**config.mk**
```make
export PLATFORM = ihp-sg13g2
export DESIGN_NAME = cmp_operand_loader_flat
export DESIGN_NICKNAME = d
export VERILOG_FILES = /design/src/rtl/cmp_pkg.sv /design/src/rtl/cmp_operand_loader_if.sv /design/src/rtl/btn_debounce.sv /design/src/rtl/cmp_operand_loader.sv /design/src/flat_wrapper.sv
export SDC_FILE = /design/constraint.sdc
export NUM_CORES = 1
export LEC_CHECK = 0
export BUFFER_PORTS_ARGS = -buffer_cell sg13g2_buf_1
export CAP_MARGIN = 10
export CORE_AREA = 20 20 83 86
export CTS_CLUSTER_DIAMETER = 150
export DETAILED_ROUTE_END_ITERATION = 12
export DIE_AREA = 0 0 103 106
export GPL_ROUTABILITY_DRIVEN = 0
export PLACE_DENSITY = 0.67
export SLEW_MARGIN = 20
export SYNTH_ARGS = -nofsm -noshare
export SYNTH_HDL_FRONTEND = slang
export SYNTH_SLANG_ARGS = --single-unit
```
**constraint.sdc**
```tcl
create_clock -name clk -period 0.8 [get_ports clk]
set_input_delay 0.04 -clock clk [delete_from_list [all_inputs] [get_ports clk]]
set_output_delay 0.04 -clock clk [all_outputs]
set_load 0.03 [all_outputs]
```
**src/rtl/cmp_pkg.sv**
```systemverilog
// ============================================================================
//  Module      : cmp_pkg
//  Description : Shared definitions for the comparator operand loader:
//                operand width and the encoding of the load FSM states
//                (also driven out on load_state for the board LEDs).
//  Revision    : 1.0  initial release
// ============================================================================
`default_nettype none

package cmp_pkg;

    localparam int CMP_WIDTH = 4;

    typedef logic [1:0] state_t;

    localparam state_t ST_WAIT_A = 2'd0;
    localparam state_t ST_WAIT_B = 2'd1;
    localparam state_t ST_VALID  = 2'd2;

endpackage : cmp_pkg

`default_nettype wire

```
**src/rtl/cmp_operand_loader_if.sv**
```systemverilog
// ============================================================================
//  Module      : cmp_operand_loader_if
//  Description : Board-side bundle of the operand loader.
//                master : drives switches/buttons, observes operands
//                slave  : the loader itself
//  Signals     : sw_data, btn_load, btn_clr      (asynchronous board inputs)
//                a_out, b_out, operands_valid,
//                load_state                      (registered loader outputs)
//  Revision    : 1.0  initial release
// ============================================================================
`default_nettype none

interface cmp_operand_loader_if
    import cmp_pkg::*;
#(
    parameter int WIDTH = CMP_WIDTH
) ();

    logic [WIDTH-1:0] sw_data;
    logic             btn_load;
    logic             btn_clr;
    logic [WIDTH-1:0] a_out;
    logic [WIDTH-1:0] b_out;
    logic             operands_valid;
    state_t           load_state;

    modport master (
        output sw_data, btn_load, btn_clr,
        input  a_out, b_out, operands_valid, load_state
    );

    modport slave (
        input  sw_data, btn_load, btn_clr,
        output a_out, b_out, operands_valid, load_state
    );

endinterface : cmp_operand_loader_if

`default_nettype wire

```
**src/rtl/btn_debounce.sv**
```systemverilog
// ============================================================================
//  Module      : btn_debounce
//  Description : Synchronizer chain + saturating debounce counter + one-shot.
//                Emits a single-cycle pulse once the synchronized button has
//                been high for DEBOUNCE_CYCLES consecutive cycles; no further
//                pulse until the synchronized button drops back to 0.
//  Ports       : clk, rst_n  clock / async active-low reset
//                btn_i       asynchronous button input
//                pulse_o     registered one-cycle press pulse
//  Revision    : 1.0  initial release
// ============================================================================
`default_nettype none

module btn_debounce #(
    parameter int SYNC_STAGES     = 2,
    parameter int DEBOUNCE_CYCLES = 4
) (
    input  wire logic clk,
    input  wire logic rst_n,
    input  wire logic btn_i,
    output logic      pulse_o
);

    localparam int CW = $clog2(DEBOUNCE_CYCLES + 1);

    localparam logic [CW-1:0] c_cnt_max = CW'(DEBOUNCE_CYCLES);
    // The pulse is registered, so it is armed one count early: it rises on
    // the same edge that takes the counter to c_cnt_max.
    localparam logic [CW-1:0] c_cnt_arm = CW'(DEBOUNCE_CYCLES - 1);

    logic [SYNC_STAGES-1:0] sync_q;
    logic [CW-1:0]          cnt_q;
    logic [CW-1:0]          cnt_d;
    logic                   pulse_q;
    logic                   pulse_d;
    logic                   btn_s;

    assign btn_s = sync_q[SYNC_STAGES-1];

    always_comb begin
        cnt_d   = cnt_q;
        pulse_d = 1'b0;
        if (!btn_s) begin
            cnt_d = '0;
        end else begin
            if (cnt_q != c_cnt_max) begin
                cnt_d = cnt_q + 1'b1;
            end
            // Saturation keeps cnt_q at max while held, so this fires once.
            pulse_d = (cnt_q == c_cnt_arm);
        end
    end

    always_ff @(posedge clk or negedge rst_n) begin
        if (!rst_n) begin
            sync_q  <= '0;
            cnt_q   <= '0;
            pulse_q <= 1'b0;
        end else begin
            sync_q  <= {sync_q[SYNC_STAGES-2:0], btn_i};
            cnt_q   <= cnt_d;
            pulse_q <= pulse_d;
        end
    end

    assign pulse_o = pulse_q;

endmodule : btn_debounce

`default_nettype wire

```
**src/rtl/cmp_operand_loader.sv**
```systemverilog
// ============================================================================
//  Module      : cmp_operand_loader
//  Description : Operand stage for a signed comparator. Captures A, then B,
//                from one shared switch bank on debounced load presses and
//                flags when the pair is complete. A press while the pair is
//                valid starts a new pair (new A, B kept until replaced).
//  Ports       : clk, rst_n  clock / async active-low reset
//                bus         slave side of cmp_operand_loader_if
//  Revision    : 1.0  initial release
// ============================================================================
`default_nettype none

module cmp_operand_loader
    import cmp_pkg::*;
#(
    parameter int WIDTH           = CMP_WIDTH,
    parameter int SYNC_STAGES     = 2,
    parameter int DEBOUNCE_CYCLES = 4
) (
    input  wire logic            clk,
    input  wire logic            rst_n,
    cmp_operand_loader_if.slave  bus
);

    logic [WIDTH-1:0]       sw_sync_q [SYNC_STAGES];
    logic [SYNC_STAGES-1:0] clr_sync_q;
    logic [WIDTH-1:0]       sw_s;
    logic                   clr_s;
    logic                   load_pulse;

    state_t                 state_q, state_d;
    logic [WIDTH-1:0]       a_q, a_d;
    logic [WIDTH-1:0]       b_q, b_d;
    logic                   valid_q, valid_d;

    btn_debounce #(
        .SYNC_STAGES     (SYNC_STAGES),
        .DEBOUNCE_CYCLES (DEBOUNCE_CYCLES)
    ) u_load_db (
        .clk     (clk),
        .rst_n   (rst_n),
        .btn_i   (bus.btn_load),
        .pulse_o (load_pulse)
    );

    assign sw_s  = sw_sync_q[SYNC_STAGES-1];
    assign clr_s = clr_sync_q[SYNC_STAGES-1];

    always_ff @(posedge clk or negedge rst_n) begin
        if (!rst_n) begin
            for (int i = 0; i < SYNC_STAGES; i++) begin
                sw_sync_q[i] <= '0;
            end
            clr_sync_q <= '0;
        end else begin
            sw_sync_q[0] <= bus.sw_data;
            for (int i = 1; i < SYNC_STAGES; i++) begin
                sw_sync_q[i] <= sw_sync_q[i-1];
            end
            clr_sync_q <= {clr_sync_q[SYNC_STAGES-2:0], bus.btn_clr};
        end
    end

    always_comb begin
        state_d = state_q;
        a_d     = a_q;
        b_d     = b_q;
        if (clr_s) begin
            // Clear wins; a coincident load pulse is simply dropped.
            state_d = ST_WAIT_A;
            a_d     = '0;
            b_d     = '0;
        end else begin
            case (state_q)
                ST_WAIT_A: begin
                    if (load_pulse) begin
                        a_d     = sw_s;
                        state_d = ST_WAIT_B;
                    end
                end
                ST_WAIT_B: begin
                    if (load_pulse) begin
                        b_d     = sw_s;
                        state_d = ST_VALID;
                    end
                end
                ST_VALID: begin
                    if (load_pulse) begin
                        a_d     = sw_s;
                        state_d = ST_WAIT_B;
                    end
                end
                default: state_d = ST_WAIT_A;
            endcase
        end
        // Registered from next state so the flag tracks load_state exactly.
        valid_d = (state_d == ST_VALID);
    end

    always_ff @(posedge clk or negedge rst_n) begin
        if (!rst_n) begin
            state_q <= ST_WAIT_A;
            a_q     <= '0;
            b_q     <= '0;
            valid_q <= 1'b0;
        end else begin
            state_q <= state_d;
            a_q     <= a_d;
            b_q     <= b_d;
            valid_q <= valid_d;
        end
    end

    assign bus.a_out          = a_q;
    assign bus.b_out          = b_q;
    assign bus.operands_valid = valid_q;
    assign bus.load_state     = state_q;

endmodule : cmp_operand_loader

`default_nettype wire

```
**src/flat_wrapper.sv**
```systemverilog
// flat-port wrapper written by rule: the top's interface ports become plain ports
module cmp_operand_loader_flat import cmp_pkg::*;
#(
    parameter int WIDTH           = CMP_WIDTH,
    parameter int SYNC_STAGES     = 2,
    parameter int DEBOUNCE_CYCLES = 4
)
  (clk, rst_n, bus_sw_data, bus_btn_load, bus_btn_clr, bus_a_out, bus_b_out, bus_operands_valid, bus_load_state);
  cmp_operand_loader_if #(.WIDTH(WIDTH)) bus_i ();
  input  wire logic clk;
  input  wire logic rst_n;
  input wire logic [$bits(bus_i.sw_data)-1:0] bus_sw_data;
  input wire logic [$bits(bus_i.btn_load)-1:0] bus_btn_load;
  input wire logic [$bits(bus_i.btn_clr)-1:0] bus_btn_clr;
  output wire logic [$bits(bus_i.a_out)-1:0] bus_a_out;
  output wire logic [$bits(bus_i.b_out)-1:0] bus_b_out;
  output wire logic [$bits(bus_i.operands_valid)-1:0] bus_operands_valid;
  output wire logic [$bits(bus_i.load_state)-1:0] bus_load_state;
  assign bus_i.sw_data = bus_sw_data;
  assign bus_i.btn_load = bus_btn_load;
  assign bus_i.btn_clr = bus_btn_clr;
  assign bus_a_out = bus_i.a_out;
  assign bus_b_out = bus_i.b_out;
  assign bus_operands_valid = bus_i.operands_valid;
  assign bus_load_state = bus_i.load_state;
  cmp_operand_loader #(.WIDTH(WIDTH), .SYNC_STAGES(SYNC_STAGES), .DEBOUNCE_CYCLES(DEBOUNCE_CYCLES)) u_core (.clk(clk), .rst_n(rst_n), .bus(bus_i));
endmodule
```
**ihp-sg13g2_excerpts/config.mk**
```make
# From ihp-sg13g2/config.mk (excerpt)
# The design's config.mk overrides what is set with ?=.
export DONT_USE_CELLS += \
sg13g2_lgcp_1 \
sg13g2_sighold \
sg13g2_slgcp_1 \
sg13g2_dfrbp_2
export MIN_ROUTING_LAYER    ?= Metal2
export MAX_ROUTING_LAYER    ?= Metal5
```
**ihp-sg13g2_excerpts/tech.lef**
```lef
# From ihp-sg13g2/lef/sg13g2_tech.lef (excerpt)
LAYER Metal1
  TYPE ROUTING ;
  DIRECTION HORIZONTAL ;
  PITCH 0.42 ;
  WIDTH 0.16 ;
END Metal1
LAYER Metal2
  TYPE ROUTING ;
  DIRECTION VERTICAL ;
  PITCH 0.48 ;
  WIDTH 0.20 ;
END Metal2
LAYER Metal3
  TYPE ROUTING ;
  DIRECTION HORIZONTAL ;
  PITCH 0.42 ;
  WIDTH 0.20 ;
END Metal3
LAYER Metal4
  TYPE ROUTING ;
  DIRECTION VERTICAL ;
  PITCH 0.48 ;
  WIDTH 0.20 ;
END Metal4
LAYER Metal5
  TYPE ROUTING ;
  DIRECTION HORIZONTAL ;
  PITCH 0.42 ;
  WIDTH 0.20 ;
END Metal5
# From ihp-sg13g2/lef/sg13g2_stdcell.lef (excerpt)
SITE CoreSite
  CLASS CORE ;
  SIZE 0.48 BY 3.78 ;
END CoreSite
```
**ihp-sg13g2_excerpts/setRC.tcl**
```tcl
# From ihp-sg13g2/setRC.tcl (excerpt)
# Resistance in kohm and capacitance in pF, per um of wire. Final timing uses extracted values instead.
set_layer_rc -layer Metal2 -resistance 2.53519E-03 -capacitance 1.69121E-04
set_layer_rc -layer Metal3 -resistance 1.54329E-03 -capacitance 1.82832E-04
set_layer_rc -layer Metal4 -resistance 6.31424E-04 -capacitance 1.66454E-04
set_layer_rc -layer Metal5 -resistance 6.84051E-04 -capacitance 8.57431E-05
set_wire_rc -signal -resistance 2.07259E-03 -capacitance 1.73072E-04
set_wire_rc -clock -resistance 2.48603E-03 -capacitance 1.44812E-04
```
**ihp-sg13g2_excerpts/cells.lib**
```liberty
/* Parts of the Liberty data used for synthesis and timing (excerpt, values as in the source). It
   holds, for a selection of cell families, the type with the most total area after synthesis (run
   1). It also covers part of the worst setup path after layout (run 1). Delay tables are given for
   some arcs of that path, cut to the rows and columns near its slews and loads. Where several
   tables fit an arc's edges, the slowest sets its delay; tables that set no delay on this path are
   left out. Further tables are examples, with their first few index points only. Other cells,
   attributes and tables are omitted. */
/* ihp-sg13g2/lib/sg13g2_stdcell_typ_1p20V_25C.lib */
library (sg13g2_stdcell_typ_1p20V_25C) {
  delay_model : table_lookup;
  capacitive_load_unit (1,pf);
  leakage_power_unit : "1pW";
  time_unit : "1ns";
  voltage_unit : "1V";
  nom_temperature : 25;
  nom_voltage : 1.2;
  operating_conditions (sg13g2_stdcell_typ_1p20V_25C) {
    process : 1;
    temperature : 25;
    voltage : 1.2;
  }
  power_lut_template (POWER_7x7ds1) {
    variable_1 : input_transition_time;
    variable_2 : total_output_net_capacitance;
  }
  lu_table_template (TIMING_DELAY_7x7ds1) {
    variable_1 : input_net_transition;
    variable_2 : total_output_net_capacitance;
  }
  power_lut_template (passive_POWER_7x1ds1) {
    variable_1 : input_transition_time;
  }
  cell (sg13g2_a21oi_1) {
    area : 9.072;
    cell_leakage_power : 114.477;
    pin (Y) {
      direction : "output";
      function : "!((A1*A2)+B1)";
      max_capacitance : 0.3;
    }
    pin (A1) {
      direction : "input";
      capacitance : 0.00301392;
      rise_capacitance : 0.00298592;
      fall_capacitance : 0.00304192;
    }
    pin (A2) {
      direction : "input";
      capacitance : 0.00304949;
      rise_capacitance : 0.00309582;
      fall_capacitance : 0.00300316;
    }
    pin (B1) {
      direction : "input";
      capacitance : 0.00287829;
      rise_capacitance : 0.0029488;
      fall_capacitance : 0.00280779;
    }
  }
  cell (sg13g2_buf_2) {
    area : 9.072;
    pin (X) {
      direction : "output";
      function : "A";
      max_capacitance : 0.6;
      timing () {
        related_pin : "A";
        timing_sense : positive_unate;
        timing_type : combinational;
        cell_fall (TIMING_DELAY_7x7ds1) {
          index_1 ("0.0186, 0.0966");
          index_2 ("0.001, 0.0468");
          values ( \
            "0.0610477, 0.122568", \
            "0.0973287, 0.160149" \
          );
        }
      }
    }
    pin (A) {
      direction : "input";
      capacitance : 0.00261926;
      rise_capacitance : 0.002663;
      fall_capacitance : 0.00257552;
    }
  }
  cell (sg13g2_dfrbpq_1) {
    area : 48.9888;
    cell_leakage_power : 510.516;
    pin (Q) {
      direction : "output";
      function : "IQ";
      max_capacitance : 0.3;
    }
    pin (CLK) {
      direction : "input";
      capacitance : 0.00276968;
      rise_capacitance : 0.00296935;
      fall_capacitance : 0.00253673;
      internal_power () {
        rise_power (passive_POWER_7x1ds1) {
          index_1 ("0.0186, 0.0966, 0.174");
          values ( \
            "0.0110468, 0.0106605, 0.0106869" \
          );
        }
      }
    }
    pin (D) {
      direction : "input";
      capacitance : 0.00141962;
      rise_capacitance : 0.00140953;
      fall_capacitance : 0.00142972;
    }
    pin (RESET_B) {
      direction : "input";
      capacitance : 0.00508666;
      rise_capacitance : 0.00509659;
      fall_capacitance : 0.00507838;
    }
    ff (IQ,IQN) {
      clear : "RESET_B'";
      clocked_on : "CLK";
      next_state : "D";
    }
  }
  cell (sg13g2_dfrbpq_2) {
    area : 50.8032;
    pin (Q) {
      direction : "output";
      function : "IQ";
      max_capacitance : 0.6;
      timing () {
        related_pin : "CLK";
        timing_sense : non_unate;
        timing_type : rising_edge;
        cell_fall (TIMING_DELAY_7x7ds1) {
          index_1 ("0.0186, 0.0966");
          index_2 ("0.001, 0.0468, 0.078");
          values ( \
            "0.166796, 0.229169, 0.264228", \
            "0.204373, 0.266674, 0.301771" \
          );
        }
      }
    }
    pin (CLK) {
      direction : "input";
      capacitance : 0.00277906;
      rise_capacitance : 0.00297907;
      fall_capacitance : 0.00254571;
    }
    pin (D) {
      direction : "input";
      capacitance : 0.00142328;
      rise_capacitance : 0.00141333;
      fall_capacitance : 0.00143324;
    }
    pin (RESET_B) {
      direction : "input";
      capacitance : 0.00513072;
      rise_capacitance : 0.00514108;
      fall_capacitance : 0.00512209;
    }
    ff (IQ,IQN) {
      clear : "RESET_B'";
      clocked_on : "CLK";
      next_state : "D";
    }
  }
  cell (sg13g2_mux2_1) {
    area : 18.144;
    cell_leakage_power : 246.339;
    pin (X) {
      direction : "output";
      function : "(!S*A0)+(S*A1)";
      max_capacitance : 0.3;
      timing () {
        related_pin : "S";
        timing_sense : negative_unate;
        timing_type : combinational;
        when : "(A0 * !A1)";
        cell_rise (TIMING_DELAY_7x7ds1) {
          index_1 ("0.0186, 0.0966");
          index_2 ("0.001, 0.0234");
          values ( \
            "0.115562, 0.184804", \
            "0.148863, 0.218209" \
          );
        }
      }
      internal_power () {
        related_pin : "S";
        rise_power (POWER_7x7ds1) {
          index_1 ("0.0186, 0.0966, 0.174");
          index_2 ("0.001, 0.0234");
          values ( \
            "0.00907677, 0.00945737", \
            "0.00898543, 0.00934673", \
            "0.00895423, 0.00924473" \
          );
        }
      }
    }
    pin (A0) {
      direction : "input";
      capacitance : 0.00278055;
      rise_capacitance : 0.00282301;
      fall_capacitance : 0.00273808;
    }
    pin (A1) {
      direction : "input";
      capacitance : 0.00288461;
      rise_capacitance : 0.0029269;
      fall_capacitance : 0.00284232;
    }
    pin (S) {
      direction : "input";
      capacitance : 0.00505031;
      rise_capacitance : 0.00509659;
      fall_capacitance : 0.00500403;
    }
  }
  cell (sg13g2_nand2_1) {
    area : 7.2576;
    cell_leakage_power : 81.2456;
    pin (Y) {
      direction : "output";
      function : "!(A*B)";
      max_capacitance : 0.3;
    }
    pin (A) {
      direction : "input";
      capacitance : 0.00288593;
      rise_capacitance : 0.00292764;
      fall_capacitance : 0.00284422;
    }
    pin (B) {
      direction : "input";
      capacitance : 0.00297812;
      rise_capacitance : 0.00309603;
      fall_capacitance : 0.0028602;
    }
  }
  cell (sg13g2_nand3b_1) {
    area : 12.7008;
    pin (Y) {
      direction : "output";
      function : "!(!A_N*B*C)";
      max_capacitance : 0.3;
      timing () {
        related_pin : "A_N";
        timing_sense : positive_unate;
        timing_type : combinational;
        cell_fall (TIMING_DELAY_7x7ds1) {
          index_1 ("0.0186, 0.0966, 0.174");
          index_2 ("0.001, 0.0234");
          values ( \
            "0.0761481, 0.214057", \
            "0.107709, 0.245637", \
            "0.127132, 0.265134" \
          );
        }
      }
    }
    pin (A_N) {
      direction : "input";
      capacitance : 0.00222256;
      rise_capacitance : 0.00225252;
      fall_capacitance : 0.00219259;
    }
    pin (B) {
      direction : "input";
      capacitance : 0.00297309;
      rise_capacitance : 0.00307879;
      fall_capacitance : 0.00286738;
    }
    pin (C) {
      direction : "input";
      capacitance : 0.00298984;
      rise_capacitance : 0.00311115;
      fall_capacitance : 0.00286853;
    }
  }
  cell (sg13g2_nor2b_1) {
    area : 9.072;
    cell_leakage_power : 130.258;
    pin (Y) {
      direction : "output";
      function : "!(A+!B_N)";
      max_capacitance : 0.3;
      timing () {
        related_pin : "B_N";
        timing_sense : positive_unate;
        timing_type : combinational;
        cell_rise (TIMING_DELAY_7x7ds1) {
          index_1 ("0.0186, 0.0966, 0.174");
          index_2 ("0.001, 0.0234, 0.039");
          values ( \
            "0.0718906, 0.203199, 0.292994", \
            "0.105429, 0.236985, 0.327056", \
            "0.126989, 0.258726, 0.348764" \
          );
        }
      }
    }
    pin (A) {
      direction : "input";
      capacitance : 0.00292348;
      rise_capacitance : 0.00299738;
      fall_capacitance : 0.00284958;
    }
    pin (B_N) {
      direction : "input";
      capacitance : 0.00226593;
      rise_capacitance : 0.00229613;
      fall_capacitance : 0.00223574;
    }
  }
}
```
# == After elaboration in Yosys (flattened, before gate mapping) ==
# Index checks and enable logic that the tools add are counted.
# classes
addsub,1
n_eq_ne,6
mux,12
n_reduce_logical,7
# ops
op,n
$mux W4,5
$mux W2,3
$mux W3,2
$reduce_bool A2 Y1,3
$eq A2 B2 Y1 const B,2
$pmux W2 S2,1
$reduce_and A2 Y1,2
$add A3 B1 Y3 const B,1
$eq A3 B2 Y1 const B,1
$ne A3 B3 Y1 const B,1
$eq A2 B1 Y1 const B,1
$logic_not A2 Y1,1
$ne A2 B1 Y1 const B,1
$reduce_or A2 Y1,1
$mux W1,1
# totals
reg_bits,27
out_inout_bits,11
word_cells,36

# == Logic depth before layout (Yosys ltp) ==
# Gate-level depths: netlist (run 1).
# logic_depth
word_depth,5
mapped_depth,4
ltp_nobuf,3

# == Modules after synthesis ==
# A second synthesis (run 1) with hierarchy kept.
# hier_totals
hier_cells,68
hier_area_um2,1692.8
# by_module_without_submodules
module,instances,cells_each,area_each_um2,seq_area_each_um2
cmp_operand_loader,1,52,1293.7,979.8
btn_debounce,1,16,399.2,293.9

# == Least setup slack after synthesis (run 1) ==
# Ideal clock, no wire load.
# synth_path
kind,register to register
from,"register u_core.state_q[1], in the netlist u_core.bus.load_state[1]"
to,"register u_core.b_q[0], in the netlist u_core.bus.b_out[0]"
arrival_time_ns,0.709
t_required_ns,0.678
path_slack_ns,-0.031
path_stages_with_launch,5
path_buffers,1
period_less_slack_ns,0.831
cell_sequence,dfrbpq_1 -> nand3b_1 -> buf_4 -> mux2_1 -> nor2b_1
# synth_via
elab_chain_len,3
# synth_rtl
element,line,source
from (decl),cmp_operand_loader.sv:31,"state_t state_q, state_d;"
from (signal assigned),cmp_operand_loader.sv:107,state_q <= state_d;
$eq A2 B1 Y1,cmp_operand_loader.sv:74,case (state_q)
$reduce_bool A2 Y1 (no line),--,
$reduce_and A2 Y1 (no line),--,
to (signal assigned),cmp_operand_loader.sv:104,b_q <= '0;
to (signal assigned),cmp_operand_loader.sv:109,b_q <= b_d;
to (decl),cmp_operand_loader.sv:33,"logic [WIDTH-1:0] b_q, b_d;"
# Every way passes these cells.
# A chain may end at the register's enable or synchronous reset.

# == Final worst setup path (run 1) ==
# layout_path
from,"register u_core.state_q[1], in the netlist u_core.bus.load_state[1]"
to,"register u_core.b_q[2], in the netlist u_core.bus.b_out[2]"
# The elaborated chain is that of the path after synthesis.

# == The excerpt's cells in the synthesized netlist (run 1) ==
# synth_cell_usage
cell_type,n,total_area_um2
dfrbpq_1,26,1273.7
mux2_1,4,72.6
nand2_1,9,65.3
nor2b_1,7,63.5
a21oi_1,5,45.4
nand3b_1,1,12.7
other types (9),15,137.9
all cells,67,1671.1

# == Slew, load and delay along the final worst setup path (run 1) ==
# With extracted wires. A load is pins plus wire; the timer also models wire resistance, so a delay can differ from the table's value at that load.
# layout_launch
kind,register to register
launch_clk_at_ns,0.2081
# layout_path_arcs
cell_type,pins,edges,wire_delay_in_ns,input_slew_ns,output_load_pF,cell_delay_ns,t_out_ns
dfrbpq_2,CLK -> Q,rise -> fall,0.0000,0.0794,0.0097,0.2079,0.4160
nand3b_1,A_N -> Y,fall -> fall,0.0001,0.0287,0.0034,0.0953,0.5114
buf_2,A -> X,fall -> fall,0.0000,0.0571,0.0285,0.1161,0.6276
mux2_1,S -> X,fall -> rise,0.0002,0.0559,0.0048,0.1431,0.7709
nor2b_1,B_N -> Y,rise -> rise,0.0000,0.0380,0.0035,0.0946,0.8656
# layout_path_end
arrival_time_ns,0.8656
t_required_ns,0.8771
path_slack_ns,0.0115

==> results of run 1 <==
[cell usage in the layout (no fill, tap or decap), types with 2 or more instances in the layout]
cell type / instances
mux2_1: 4
nor2b_1: 6
a21oi_1: 5
buf_2: 12
nor2_1: 4
nor3_1: 2
dfrbpq_2: 3
nand2b_1: 2
dfrbpq_1: 23
buf_1: 21
nand2_1: 9
dlygate4sd3_1: 6
inv_1: 3
[flip-flops by register name, indices dropped and copies added (netlist names)]
register	cells
u_core.bus.a_out	4
u_core.bus.b_out	4
u_core.sw_s	4
u_core.sw_sync_q	4
u_core.u_load_db.cnt_q	3
u_core.bus.load_state	2
u_core.clr_sync_q	2
u_core.u_load_db.sync_q	2
u_core.u_load_db.pulse_o	1
[layout make-up]
cell class	instances	area share, %
clock buffers	6	2.60
clock inverters	2	0.539
inverters	1	0.269
multi-input cells	37	18.1
flip-flops and latches	26	63.3
repair buffers	33	15.2
[what timing repair did]
item	in CTS	in global routing
pin swaps	0	0
gates resized for setup	2	4
endpoints found under the hold margin	6	0
hold buffers	6	0
setup buffers	0	2
setup endpoints to repair	2	8
[final timing paths]
check | startpoint | to | cells after the start
worst max-delay path | u_core.bus.load_state[1] | u_core.bus.b_out[2] | 4
worst min-delay path | rst_n | u_core.sw_s[3] | 1
worst max register to register | u_core.bus.load_state[1] | u_core.bus.b_out[2] | 4
worst min register to register | u_core.sw_sync_q[6] | u_core.sw_s[2] | 0
max in group asynchronous | rst_n | u_core.sw_sync_q[4] | 2
min in group clk | u_core.sw_sync_q[6] | u_core.sw_s[2] | 0
[stage by stage]
step	setup WS, ns	util (%)	std cells	power, uW
4_1_cts	0.00878	53.0	103	2310
2_1_floorplan	0.0374	-	67	1870
3_3_place_gp	0.0567	48.6	89	1900
5_1_grt	-0.0455	53.6	105	2360
6_report	0.0115	53.6	105	2300
3_5_place_dp	0.0209	48.6	89	1900
[logic make-up after synthesis]
family                    Yosys count
and+or+nand+nor                    25
xor gates and xnor gates            2
muxes                               4
AOI/OAI and AO/OA                   6
buffers and inverters               4
DFF                                26
[power groups by stage]
stage               logic [uW]  registers (uW)  clock network, uW
finish                    90.1            1800                408
global route               101            1800                464
CTS                       88.6            1800                417
detailed placement        70.1            1830                  0
global placement          69.5            1830                  0
floorplan                 29.1            1840                  0
[worst max-delay path: stages (launching register included)]
cell and delay, ns:
dfrbpq_2 0.21, nand3b_1 0.10, buf_2 0.12, mux2_1 0.14, nor2b_1 0.09
[layer usage]
| metal | wire length (um) | part of all wire [%] | up-vias | track usage [%] |
|---|---|---|---|---|
| Metal2 | 1170 | 53 | 241 | 8.55 |
| Metal3 | 1050 | 47 | 0 | 5.37 |
| Metal5 | 0 | 0 | - | 0 |
| Metal4 | 0 | 0 | 0 | 0 |
| Metal1 | - | - | 310 | - |
==> run_results.csv, run 1 <==
group,metric,value,unit
timing,worst_slew_pin_slew,0.155,ns
critical_path,worstSetupStartpointType,"register",
timing,drv_fanout,0,
routing,vias,551,
pwr,pwr-share-seq,78.3,%
timing,drv_slew,0,
clock_tree,cts_max_level,2,
layout,num-fill-cells,212,
timing,worst_hold_slack,0.0974,ns
grt,grt_usage,3.36,%
synth,synth_compound_area_share,3.26,%
placement,place_area,1830,sq um
synth,synth.top_cell.area_share,76.2,%
timing,setup_viol,0,
clock_tree,cts.sinks,26,
routing,ant_nets,0,
floorplan,fp-row-count,16,
clock_tree,clockRootBuffer,"buf_2",
routing,dr.pass1.iters,2,
critical_path,rrSetupSlack,0.01,ns
layout,diodes,0,
timing,setup-tns-final,0,ns
floorplan,io_pins,19,
synth,synth_xor_area_share,1.74,%
pwr,switching_share,14.1,%
synth,synth_warnings,1,
layout,final_area,2020,sq um
synth,synth_mux_area_share,4.34,%
layout,multi_input_area,367,sq um
timing,skew,0.0119,ns
critical_path,crit_type,"register to register",
placement,port_buffers,18,
clock_tree,cts_tree,"built",
pwr,ir_worst_vdd,7.01,mV
clock_tree,cts_made_buffers,5,
layout,regArea,1280,sq um
placement,place_hpwl,1.65,mm
timing,fmax,1270,MHz
clock_tree,path_clk_slew,0.08,ns
timing,final_hold_viol_count,0,
synth,synthCells,67,
routing,drc,0,
timing,fin_crit_sh,98.6,%
critical_path,cp_max_fo,5,
floorplan,die_h,106,um
synth,synthFlopType,"dfrbpq_1",
critical_path,cp.required,0.88,ns
synth,syn-cell-area,1670,sq um
grt,antenna_found_initial,0,
pwr,internal_power,1970,uW
timing,post-route-min-period,0.788,ns
grt,gr-total-overflow,0,
critical_path,cp.arrival,0.87,ns
synth,synth-seq-area-share,76.2,%
synth,synth.avg_cell_area,24.9,sq um
timing,rsz0062_at_grt,"yes",
routing,postRouteWirelength,2.22,mm
synth,ys_types,15,
layout,areaGrowthSynthToFinish,21.0,%
pwr,p_leak,0.119,uW
pwr,p_clk_share,17.7,%
synth,ys_ff_latch,26,
grt,grt_pass1_wl,3.87,mm
synth,yosysMostFrequentCell,"dfrbpq_1",
hold_path,holdCritPathClass,"input pin to asynchronous set/reset pin",
routing,wl_per_cell,21.1,um
floorplan,taps,0,
layout,drive_above_1_share,15.2,%
synth,synthTopCellsByCount,"dfrbpq_1, nand2_1, nor2b_1",
status,outcome,"finished clean",
floorplan,dieWidth,103,um
synth,synth_nets,75,
layout,fin_nets,112,
clock_tree,insertion_delay,0.21,ns
pwr,power.switching,323,uW
synth,synth_largest_area_cell,"dfrbpq_1",
floorplan,coreArea,3770,sq um
pwr,comb_power_share,3.9,%
floorplan,dieArea,10900,sq um
routing,drt_iter0_drc,34,
pwr,power_density,1140,nW/um^2
grt,grt_pass1_vias,636,
floorplan,start_util,44.3,%
routing,viasPerCell,5.25,
flow_run,cap_violations,0,
critical_path,cp-end-kind,"register",
grt,grt_max_degree,9,
synth,synth_comb_area_leader,"simple AND/OR/NAND/NOR gates",
synth,yosys-top-cells-area,"dfrbpq_1, mux2_1, nand2_1",
clock_tree,clockBufferDepth,2,
synth,synth_simple_gate_area_share,12.4,%
timing,max_slew_margin,93.8,%
(Power assumes the default switching activity.)
==> inputs of run 2 (changes only) <==
--- a/config.mk
+++ b/config.mk
@@ -12,6 +12,7 @@
 export DETAILED_ROUTE_END_ITERATION = 12
 export DIE_AREA = 0 0 103 106
 export GPL_ROUTABILITY_DRIVEN = 0
+export MAX_ROUTING_LAYER = Metal4
 export PLACE_DENSITY = 0.67
 export SLEW_MARGIN = 20
 export SYNTH_ARGS = -nofsm -noshare
==> run_results.csv, run 2 (synthesis gave the netlist of run 1 again) <==
group,metric,value,unit
status,outcome,"finished clean",
critical_path,cp.buffers_inverters,1,
timing,final_hold_viol_count,0,
timing,max_slew_margin,93.8,%
critical_path,max_stage_delay,0.21,ns
clock_tree,clockBufferDepth,2,
critical_path,crit_type,"register to register",
clock_tree,cts.sinks,26,
pwr,comb_power_share,3.9,%
placement,place_hpwl,1.65,mm
layout,final_common_cell,"dfrbpq_1",
grt,grt_pass1_wl,3.88,mm
routing,drt_iter0_drc,30,
pwr,p_leak,0.120,uW
floorplan,dieArea,10900,sq um
floorplan,io_pins,19,
clock_tree,path_clk_slew,0.08,ns
routing,dr.pass1.iters,2,
floorplan,coreArea,3770,sq um
floorplan,taps,0,
clock_tree,cts_made_buffers,5,
critical_path,worstSetupStartpointType,"register",
grt,antenna_found_initial,0,
flow_run,cap_violations,0,
timing,worst_hold_slack,0.0983,ns
hold_path,holdCritPathClass,"input pin to asynchronous set/reset pin",
placement,place_inst,89,
critical_path,cp-end-kind,"register",
layout,areaGrowthSynthToFinish,20.5,%
pwr,power_density,1140,nW/um^2
critical_path,slowest_stage,"dfrbpq_2",
critical_path,crit_chain,"nand3b_1 > buf_2 > mux2_1 > nor2b_1",
clock_tree,cts_tree,"built",
grt,gr-total-overflow,0,
timing,drv_slew,0,
layout,drive_above_1_share,15.4,%
placement,place_area,1830,sq um
grt,grt_usage,4.74,%
pwr,power.switching,321,uW
routing,wl_per_cell,21.3,um
floorplan,die_h,106,um
timing,drv_fanout,0,
routing,postRouteWirelength,2.21,mm
pwr,internal_power,1970,uW
pwr,switching_share,14.0,%
placement,port_buffers,18,
critical_path,cp.required,0.88,ns
layout,layout_common_cells,"dfrbpq_1, buf_1, buf_2",
timing,fin_crit_sh,97.8,%
clock_tree,clockRootBuffer,"buf_2",
timing,setup_viol,0,
grt,grt_pass1_vias,642,
timing,worst_slew_pin_slew,0.154,ns
floorplan,fp-row-count,16,
timing,rsz0062_at_grt,"yes",
grt,grt_max_degree,9,
pwr,ir_worst_vdd,7.04,mV
routing,vias,546,
routing,ant_nets,0,
critical_path,cp.arrival,0.86,ns
floorplan,start_util,44.3,%
clock_tree,cts_max_level,2,
timing,skew,0.0102,ns
pwr,pwr-share-seq,78.4,%
pwr,p_total,2300,uW
layout,instances_no_fill,104,
critical_path,cpLargestDelayFamily,"flip-flops",
pwr,p_clk_share,17.7,%
timing,setup-tns-final,0,ns
layout,final_area,2010,sq um
floorplan,dieWidth,103,um
layout,diodes,0,
routing,drc,0,
timing,fmax,1280,MHz
timing,post-route-min-period,0.782,ns
critical_path,cp_max_fo,5,
clock_tree,insertion_delay,0.21,ns
layout,fin_nets,111,
routing,viasPerCell,5.25,
==> run 2: metal layers <==
metal,track usage [%],routed length (um),share of wire (%)
Metal2,8.64,1170,53
Metal3,5.33,1040,47
Metal4,0,0,0
Metal5,-,0,0
==> run 2: power groups by stage <==
| stage | combinational (uW) | sequential, uW | clock, uW |
|---|---|---|---|
| after floorplan | 29.1 | 1840 | 0 |
| after global placement | 69.5 | 1830 | 0 |
| after CTS | 88.6 | 1800 | 417 |
| after detailed placement | 70.1 | 1830 | 0 |
| after global routing | 101 | 1800 | 464 |
| final | 89.7 | 1800 | 406 |
==> run 2: cell type report <==
type / instances / area (sq um)
clock buffer: 6 / 52.6
clock inverter: 2 / 10.9
fill: 212 / 1760
inverter: 1 / 5.44
multi-input combinational: 37 / 367
sequential: 26 / 1280
timing repair buffer: 32 / 299
==> run 2: worst paths after layout <==
path | startpoint | endpoint | slack [ns] | cells after the start
max reg2reg | u_core.bus.load_state[1] | u_core.bus.b_out[2] | 0.02 | 4
min in group clk | u_core.sw_sync_q[6] | u_core.sw_s[2] | 0.20 | 0
min reg2reg | u_core.sw_sync_q[6] | u_core.sw_s[2] | 0.20 | 0
max in group asynchronous | rst_n | u_core.sw_sync_q[4] | 0.47 | 2
min | rst_n | u_core.sw_sync_q[5] | 0.1 | 1
max | u_core.bus.load_state[1] | u_core.bus.b_out[2] | 0.02 | 4
==> run 2: what timing repair did <==
action                                  4_1_cts  5_1_grt
resized for setup                             2        4
endpoints found under the setup margin        2        8
setup buffers                                 0        1
endpoints found under the hold margin         6        0
hold buffers                                  6        0
==> run 2: stage by stage <==
| step | utilization, % | worst slack (ns) |
|---|---|---|
| CTS | 53.0 | 0.00878 |
| floorplan | - | 0.0374 |
| finish | 53.4 | 0.0175 |
| detailed placement | 48.6 | 0.0209 |
| global placement | 48.6 | 0.0567 |
| global route | 53.4 | -0.0463 |
